===== src/rtl/kernel_scan_ctrl.sv =====
// Scan sequencer: issues pixel start pulses, holds integration limits for a scan,
// counts pixels/kernels and guards every wait with a watchdog.
module kernel_scan_ctrl #(
    parameter int unsigned PIXELS_PER_KERNEL = 9,
    parameter int unsigned N_KERNELS         = 16,
    parameter int unsigned GAP_CLK           = 2,
    parameter int unsigned WDOG_CLK          = 4095
) (
    input  logic       clk,
    input  logic       reset,
    input  logic       scan_start_i,
    input  logic       scan_abort_i,
    input  logic [9:0] loc_max_clk_cfg,
    input  logic [9:0] adj_max_clk_cfg,
    input  logic       pxl_done_i,
    input  logic       kernel_done_i,
    output logic       pxl_start_o,
    output logic [9:0] loc_max_clk,
    output logic [9:0] adj_max_clk,
    output logic [3:0] pxl_idx_o,
    output logic [7:0] kernel_idx_o,
    output logic       busy_o,
    output logic       scan_done_o,
    output logic       err_timeout_o
);

    localparam int unsigned PXL_W = 4;
    localparam int unsigned KRN_W = 8;
    localparam int unsigned CFG_W = 10;
    localparam int unsigned GAP_W = 4;
    localparam int unsigned WD_W  = 12;

    localparam logic [2:0] S_IDLE        = 3'd0;
    localparam logic [2:0] S_START       = 3'd1;
    localparam logic [2:0] S_WAIT_PXL    = 3'd2;
    localparam logic [2:0] S_GAP         = 3'd3;
    localparam logic [2:0] S_WAIT_KERNEL = 3'd4;
    localparam logic [2:0] S_DONE        = 3'd5;

    localparam logic [PXL_W-1:0] LAST_PXL = PXL_W'(PIXELS_PER_KERNEL - 1);
    localparam logic [KRN_W-1:0] LAST_KRN = KRN_W'(N_KERNELS - 1);
    localparam logic [GAP_W-1:0] GAP_LAST = GAP_W'(GAP_CLK - 1);
    localparam logic [WD_W-1:0]  WD_LAST  = WD_W'(WDOG_CLK - 1);
    // With no gap configured, a done event goes straight to the next start.
    localparam logic [2:0]       S_RESUME = (GAP_CLK == 0) ? S_START : S_GAP;

    logic [2:0]       r_state;
    logic [PXL_W-1:0] r_pxl_idx;
    logic [KRN_W-1:0] r_kernel_idx;
    logic [CFG_W-1:0] r_loc;
    logic [CFG_W-1:0] r_adj;
    logic [GAP_W-1:0] r_gap;
    logic [WD_W-1:0]  r_wdog;
    logic             r_err;
    logic             r_pxl_start;
    logic             r_busy;
    logic             r_scan_done;

    logic [2:0]       w_state_nxt;
    logic [PXL_W-1:0] w_pxl_idx_nxt;
    logic [KRN_W-1:0] w_kernel_idx_nxt;
    logic [CFG_W-1:0] w_loc_nxt;
    logic [CFG_W-1:0] w_adj_nxt;
    logic [GAP_W-1:0] w_gap_nxt;
    logic [WD_W-1:0]  w_wdog_nxt;
    logic             w_err_nxt;
    logic             w_kernel_cmp;

    // Next-state logic; gap and watchdog counters fall back to zero outside their states.
    always_comb begin
        w_state_nxt      = r_state;
        w_pxl_idx_nxt    = r_pxl_idx;
        w_kernel_idx_nxt = r_kernel_idx;
        w_loc_nxt        = r_loc;
        w_adj_nxt        = r_adj;
        w_err_nxt        = r_err;
        w_gap_nxt        = '0;
        w_wdog_nxt       = '0;
        w_kernel_cmp     = 1'b0;

        case (r_state)
            S_IDLE: begin
                if (scan_start_i) begin
                    w_loc_nxt        = loc_max_clk_cfg;
                    w_adj_nxt        = adj_max_clk_cfg;
                    w_pxl_idx_nxt    = '0;
                    w_kernel_idx_nxt = '0;
                    w_err_nxt        = 1'b0;
                    w_state_nxt      = S_START;
                end
            end
            S_START: w_state_nxt = S_WAIT_PXL;
            S_WAIT_PXL: begin
                if (pxl_done_i) begin
                    if (r_pxl_idx < LAST_PXL) begin
                        w_pxl_idx_nxt = r_pxl_idx + PXL_W'(1);
                        w_state_nxt   = S_RESUME;
                    end else if (kernel_done_i) begin
                        w_kernel_cmp = 1'b1;
                    end else begin
                        w_state_nxt = S_WAIT_KERNEL;
                    end
                end else if (r_wdog == WD_LAST) begin
                    w_err_nxt   = 1'b1;
                    w_state_nxt = S_IDLE;
                end else begin
                    w_wdog_nxt = r_wdog + WD_W'(1);
                end
            end
            S_WAIT_KERNEL: begin
                if (kernel_done_i) begin
                    w_kernel_cmp = 1'b1;
                end else if (r_wdog == WD_LAST) begin
                    w_err_nxt   = 1'b1;
                    w_state_nxt = S_IDLE;
                end else begin
                    w_wdog_nxt = r_wdog + WD_W'(1);
                end
            end
            S_GAP: begin
                if (r_gap == GAP_LAST) begin
                    w_state_nxt = S_START;
                end else begin
                    w_gap_nxt = r_gap + GAP_W'(1);
                end
            end
            S_DONE:  w_state_nxt = S_IDLE;
            default: w_state_nxt = S_IDLE;
        endcase

        if (w_kernel_cmp) begin
            w_pxl_idx_nxt = '0;
            if (r_kernel_idx < LAST_KRN) begin
                w_kernel_idx_nxt = r_kernel_idx + KRN_W'(1);
                w_state_nxt      = S_RESUME;
            end else begin
                w_state_nxt = S_DONE;
            end
        end

        // Abort wins over everything and leaves indices and error flag untouched.
        if (scan_abort_i && (r_state != S_IDLE)) begin
            w_state_nxt      = S_IDLE;
            w_pxl_idx_nxt    = r_pxl_idx;
            w_kernel_idx_nxt = r_kernel_idx;
            w_err_nxt        = r_err;
            w_gap_nxt        = '0;
            w_wdog_nxt       = '0;
        end
    end

    always_ff @(posedge clk or posedge reset) begin
        if (reset) begin
            r_state      <= S_IDLE;
            r_pxl_idx    <= '0;
            r_kernel_idx <= '0;
            r_loc        <= '0;
            r_adj        <= '0;
            r_gap        <= '0;
            r_wdog       <= '0;
            r_err        <= 1'b0;
            r_pxl_start  <= 1'b0;
            r_busy       <= 1'b0;
            r_scan_done  <= 1'b0;
        end else begin
            r_state      <= w_state_nxt;
            r_pxl_idx    <= w_pxl_idx_nxt;
            r_kernel_idx <= w_kernel_idx_nxt;
            r_loc        <= w_loc_nxt;
            r_adj        <= w_adj_nxt;
            r_gap        <= w_gap_nxt;
            r_wdog       <= w_wdog_nxt;
            r_err        <= w_err_nxt;
            r_pxl_start  <= (w_state_nxt == S_START);
            r_busy       <= (w_state_nxt != S_IDLE);
            r_scan_done  <= (w_state_nxt == S_DONE);
        end
    end

    assign pxl_start_o   = r_pxl_start;
    assign loc_max_clk   = r_loc;
    assign adj_max_clk   = r_adj;
    assign pxl_idx_o     = r_pxl_idx;
    assign kernel_idx_o  = r_kernel_idx;
    assign busy_o        = r_busy;
    assign scan_done_o   = r_scan_done;
    assign err_timeout_o = r_err;

endmodule


===== config.mk =====
export PLATFORM = ihp-sg13g2
export DESIGN_NAME = kernel_scan_ctrl
export DESIGN_NICKNAME = d
export VERILOG_FILES = /design/src/rtl/kernel_scan_ctrl.sv
export SDC_FILE = /design/constraint.sdc
export NUM_CORES = 1
export LEC_CHECK = 0
export ABC_AREA = 0
export BUFFER_PORTS_ARGS = -buffer_cell sg13g2_buf_2
export CAP_MARGIN = 15
export CORE_MARGIN = 25
export CORE_UTILIZATION = 30
export DETAILED_ROUTE_END_ITERATION = 6
export GPL_ROUTABILITY_DRIVEN = 0
export PLACE_DENSITY = 0.55
export RECOVER_POWER = 50
export SYNTH_ARGS = -nofsm -noshare
export SYNTH_HDL_FRONTEND = slang
export SYNTH_SLANG_ARGS = --single-unit

===== constraint.sdc =====
create_clock -name clk -period 1.75 [get_ports clk]
set_input_delay 0.2625 -clock clk [delete_from_list [all_inputs] [get_ports clk]]
set_output_delay 0.2625 -clock clk [all_outputs]
set_load 0.01 [all_outputs]

==> results of run 1 <==
## metal layers
layer	global-route usage (%)	vias to the layer above
Metal1	-	1008
Metal2	9.689	838
Metal3	6.437	32
Metal4	0	0
Metal5	0	-
## per-stage QoR
| step | worst slack, ns | hold WS, ns | util, % |
|---|---|---|---|
| 2_1_floorplan | 0.3160 | 0.2652 | - |
| 4_1_cts | 0.3381 | 0.2029 | 35.75 |
| 6_report | 0.3450 | 0.2169 | 35.51 |
| 3_3_place_gp | 0.3992 | 0.2780 | 34.84 |
| 5_1_grt | 0.2351 | 0.1876 | 35.51 |
| 3_5_place_dp | 0.3612 | 0.2813 | 34.84 |
## kinds of logic after synthesis
logic type,after synthesis,share of synthesized area (%)
DFF,55,58.93
buffers and inverters,15,2.897
xor gates and xnor gates,13,4.127
muxes,21,8.334
and+or+nand+nor,96,19.41
AOI/OAI and AO/OA,29,6.307
## state kept, by name (all words and copies together), names as in the netlist
name,flops
err_timeout_o,1
r_gap,4
r_wdog,12
loc_max_clk,10
pxl_idx_o,4
kernel_idx_o,8
r_state,3
pxl_start_o,1
adj_max_clk,10
busy_o,1
scan_done_o,1
## power groups by stage
stage | Sequential (mW) | Combinational (mW) | Clock, mW
global placement | 2.24 | 0.850 | 0
CTS | 2.22 | 0.854 | 0.474
floorplan | 2.29 | 0.474 | 0
detailed placement | 2.25 | 0.850 | 0
finish | 2.21 | 0.785 | 0.454
global route | 2.25 | 0.878 | 0.512
## cell usage in the layout, fill, tap and decap left out, types with 3 or more instances in the layout
cell type  synthesis  layout
nand3_1           10      10
a21o_1             4       4
dfrbpq_1          55      55
mux2_1            21      21
and2_1             9       9
buf_4              0       9
xor2_1            10      10
nand2_1           10      10
xnor2_1            3       3
nand3b_1           4       4
nor2b_1            4       4
a21oi_1           11      11
buf_2              1      44
nand2b_1           6       6
nor2_1            24      24
inv_1              9      10
nor3_1             6       6
a22oi_1            3       3
buf_1              3      34
nand4_1            9       9
o21ai_1           10      10
## area by class of cell
type,count,area [sq um]
clock inverters,1,5.443
multi-input cells,159,1745
repair buffers,78,645.9
fillers,964,9585
flip-flops and latches,55,2694
clock buffers,9,130.6
inverters,10,56.25
## final timing paths
path,start,depth (start not counted),endpoint
worst min register to register,kernel_idx_o[7],1,kernel_idx_o[7]
max in group asynchronous,reset,4,r_state[0]
worst min-delay path,loc_max_clk_cfg[7],2,loc_max_clk[7]
worst max register to register,r_state[1],6,kernel_idx_o[2]
min in group asynchronous,reset,2,adj_max_clk[6]
worst max-delay path,r_state[1],6,kernel_idx_o[2]
==> impl_metrics.toml, run 1 <==
[pwr]
peakVddDrop_mv = 5.974
leakagePower_nw = 619.5
p_switching_mw = 0.7590
clockPowerShare_pct = 13.1
p_seq_share_pct = 64.1
power.density_nw_per_um2 = 654.1
p_int_mw = 2.693
finalPower_mw = 3.453
p_comb_share_pct = 22.7
switching_share_pct = 21.98

[clock_network]
clkTransAtPathRegs_ns = 0.05
htreeDepth = 3
clk_path_buf_depth = 2
cts_made_buffers = 9
tritoncts = "done"
clkSinkCount = 55
cts_root_buffer = "buf_4"
cts_setup_buffers = 0
hold_buffers = 0
ctsResizeCount = 0
clk_latency_ns = 0.24

[run_status]
status = "finished clean"

[yosys]
yosys.area.top_type = "dfrbpq_1"
synth_area_sq_um = 4572
synth_top_area_share_pct = 58.93
synth_area_leaders = "dfrbpq_1 (59%), mux2_1 (8.3%), nor2_1 (3.8%)"
synthesis.nets = 255
ys_seq_area_share_pct = 58.93
synth_commonest_cells = "dfrbpq_1 (55), nor2_1 (24), mux2_1 (21), a21oi_1 (11)"
ys_ff_latch = 55
yosysWarningCount = 1
yosysMostFrequentCell = "dfrbpq_1"
avgSynthCellArea_sq_um = 19.97
synth_cells = 229
synth_ff_type = "dfrbpq_1"
yosys.cell_types.count = 32

[timing]
fmaxAchievable_ghz = 0.7118
setup-violations-final = 0
drv_fanout = 0
slew_viol_final = 0
slew_headroom_pct = 87.23
worst_pin_slew_ns = 0.3203
rsz0062_at_grt = "false"
fin_skew_ns = 0.007149
period_share_pct = 80.28
fin_tns_setup_ns = 0
hold_viol_final = 0
period_minus_slack_ns = 1.405

[critical_path]
r2r_slack_ns = 0.35
crit_required_ns = 1.87
worstPathCellList = "buf_1 -> nor2b_2 -> a21o_1 -> nand4_1 -> nor3_2 -> mux2_1"
cp.arrival_ns = 1.52
crit_type = "reg2reg"
cp-end-kind = "flop"
start_kind = "flop"
crit_path_top_delay_cell = "dfrbpq_1"
critPathMaxStageDelay_ns = 0.25
critPathMaxFanout = 7
path_buf_inv = 1
crit_family = "simple AND/OR/NAND/NOR gates"

[final_layout]
final_nets = 339
postLayoutCellArea_sq_um = 5278
synthToLayoutAreaGrowth_pct = 15.44
drive_above_1_share_pct = 18.27
final_cell_count_no_fill = 312
antenna_cells = 0

[detailed_routing]
dr_wl_metal3_microns = 3832
dr.max_layer_used = "Metal4"
remaining_drc_errors = 0
wl_metal2_microns = 4668
dr.first_iter.drc_count = 130
antenna_left = 0
wl_per_cell_microns = 27.50
avgViaCountPerCell = 6.019
routed_wl_microns = 8580
dr.pass1.iters = 4
num_vias = 1878
wl_metal4_microns = 78

[place]
place.detailed.hpwl_microns = 6819
place_area_sq_um = 5178
numPortBuffers = 61
dpl.cell_count = 302

[floorplanning]
initial_core_util_pct = 30.76
num_rows = 32
ios = 62
die_y_microns = 173.5
tap-cell-count = 0
core_area_sq_um = 14860
dieArea_sq_um = 30090
die_w_microns = 173.5

[worst_hold_path]
worstHoldPathType = "in2reg"

[grt]
antenna_found_initial = 0
grt_pass1_vias = 2005
grt_max_degree = 9
grt_pass1_wl_microns = 13520
track_usage_pct = 3.946
grt.overflow.total = 0

[run]
drv_cap = 0
(Power assumes the default switching activity.)
==> run 2, diff against run 1 <==
--- a/config.mk
+++ b/config.mk
@@ -12,7 +12,7 @@
 export CORE_UTILIZATION = 30
 export DETAILED_ROUTE_END_ITERATION = 6
 export GPL_ROUTABILITY_DRIVEN = 0
-export PLACE_DENSITY = 0.55
+export PLACE_DENSITY = 0.57
 export RECOVER_POWER = 50
 export SYNTH_ARGS = -nofsm -noshare
 export SYNTH_HDL_FRONTEND = slang
==> constraint.sdc (replaced) <==
create_clock -name clk -period 1.15 [get_ports clk]
set_input_delay 0.1725 -clock clk [delete_from_list [all_inputs] [get_ports clk]]
set_output_delay 0.1725 -clock clk [all_outputs]
set_load 0.01 [all_outputs]
==> run 2 against run 1 <==
Net effect:
- register-to-register slack got worse by 0.32 ns
- die area unchanged
- total power grew 59%
- global-route usage up 0.21 points
- final area increased by 9.4%
- sequential cell count unchanged
- first-iteration DRC count shrank 26%
- largest power group unchanged
- critical endpoint unchanged
- utilization is 3.3 points higher
- critical path depth fell by 1
- fmax grew 25%
- final cell count grew 16%
- clock skew rose by 0.0024 ns
==> impl_metrics.toml, run 2 (synthesized netlist as in run 1, its figures left out) <==
[run_status]
status = "finished clean"

[run]
drv_cap = 0

[clock_network]
clk_latency_ns = 0.24
htreeDepth = 3
clk_path_buf_depth = 2
cts_made_buffers = 9
tritoncts = "done"
clkTransAtPathRegs_ns = 0.06
clkSinkCount = 55
hold_buffers = 0
cts_root_buffer = "buf_4"

[grt]
grt_max_degree = 9
grt-busiest-layer = "Metal2"
use_metal3_pct = 6.721
grt_pass1_wl_microns = 14260
metal2_usage_pct = 10.30
track_usage_pct = 4.161
grt.overflow.total = 0
antenna_found_initial = 0
grt_pass1_vias = 2175
grtUsagemetal4_pct = 0

[critical_path]
critPathMaxStageDelay_ns = 0.20
start_kind = "flop"
reg2reg_from = "r_state[2]"
r2r_slack_ns = 0.02
crit_type = "reg2reg"
crit_path_top_delay_cell = "dfrbpq_2"
cp.arrival_ns = 1.26
worstPathCellList = "or3_1 -> a221oi_1 -> nand4_1 -> nor3_2 -> mux2_1"
critPathMaxFanout = 4
path_buf_inv = 0
reg2reg_depth = 5
cp-end-kind = "flop"
crit_required_ns = 1.28
r2r-end = "kernel_idx_o[2]"
crit_family = "simple AND/OR/NAND/NOR gates"

[worst_hold_path]
whs_endpoint = "adj_max_clk[2]"
hp-start = "adj_max_clk_cfg[2]"
worstHoldPathType = "in2reg"
hold_depth = 2

[timing]
setup-violations-final = 0
slew_headroom_pct = 91.05
fmaxAchievable_ghz = 0.8864
period_minus_slack_ns = 1.128
slew_viol_final = 0
rsz0062_at_grt = "true"
period_share_pct = 98.11
fin_skew_ns = 0.009543
hold_viol_final = 0
drv_fanout = 0
timing.hold.ws_ns = 0.1180
worst_pin_slew_ns = 0.2244

[floorplanning]
die_y_microns = 173.5
core_area_sq_um = 14860
tap-cell-count = 0
die_w_microns = 173.5
num_rows = 32
ios = 62
dieArea_sq_um = 30090
initial_core_util_pct = 30.76

[final_layout]
drive_above_1_share_pct = 23.55
largest_reg_flops = 12
fill_cells = 956
multi_input_area_sq_um = 1809
layout_commonest_cell = "buf_1"
synthToLayoutAreaGrowth_pct = 26.27
regArea_sq_um = 2700
final_core_util_pct = 38.84
final_cell_mix = "buf_1 (69), buf_2 (53), dfrbpq_1 (52)"
antenna_cells = 0
largest-register = "r_wdog"
final_nets = 383
final_cell_count_no_fill = 361

[detailed_routing]
dr.pass1.iters = 4
num_vias = 2014
antenna_left = 0
avgViaCountPerCell = 5.579
routed_wl_microns = 9096
wl_per_cell_microns = 25.20
dr.first_iter.drc_count = 96
remaining_drc_errors = 0

[place]
dpl.cell_count = 339
place.detailed.hpwl_microns = 7365
numPortBuffers = 61

[pwr]
clockPowerShare_pct = 13.9
p_switching_mw = 1.236
leakagePower_nw = 590.3
power.density_nw_per_um2 = 951.3
p_int_mw = 4.256
p_comb_share_pct = 24.7
finalPower_mw = 5.492
p_seq_share_pct = 61.4
peakVddDrop_mv = 16.90
switching_share_pct = 22.50
[run 2: changes by cell type in the layout (fill, tap and decap cells not counted), sizes merged]
cell  previous run  this run
buf             87       136
[run 2: power by group through the flow]
stage / Clock [mW] / Combinational, mW / Sequential, mW
finish: 0.762 / 1.36 / 3.37
global placement: 0 / 1.39 / 3.41
detailed placement: 0 / 1.40 / 3.42
global route: 0.857 / 1.51 / 3.41
floorplan: 0 / 0.722 / 3.48
CTS: 0.784 / 1.40 / 3.38
[run 2: worst max path at each step]
stage	start	to	slack [ns]	cells past startpoint
after floorplan	r_state[0]	kernel_idx_o[2]	-0.02	6
after global placement	kernel_idx_o[6]	kernel_idx_o[1]	0.03	6
after detailed placement	kernel_idx_o[5]	kernel_idx_o[1]	0.02	6
after CTS	r_state[2]	kernel_idx_o[2]	0.009	5
after global routing	kernel_idx_o[6]	kernel_idx_o[2]	-0.05	5
final	r_state[2]	kernel_idx_o[2]	0.02	5
[run 2: timing repair]
action	in CTS	in global routing
pin swaps	0	21
hold endpoints to repair	0	0
setup endpoints to repair	1	33
gates resized for setup	1	19
setup buffers	0	7
[run 2: through the flow]
stage	setup slack, ns	instance area (sq um)	setup TNS, ns
floorplan	-0.02380	4578	-0.02380
global placement	0.02753	5530	0
detailed placement	0.02381	5538	0
CTS	0.009431	5721	0
global route	-0.05452	5773	-0.3242
finish	0.02179	5773	0
[run 2: final cells by class]
class	count	area share, %
clock buffers	14	2.891
clock inverters	1	0.09428
inverters	10	0.9742
multi-input cells	159	31.33
flip-flops and latches	55	46.76
repair buffers	122	17.94
[run 2: layer usage]
metal / routed length (microns) / share of wire (%)
Metal3: 3944 / 43
Metal2: 5112 / 56
Metal4: 36 / 0.40
Metal5: 2 / 0.022
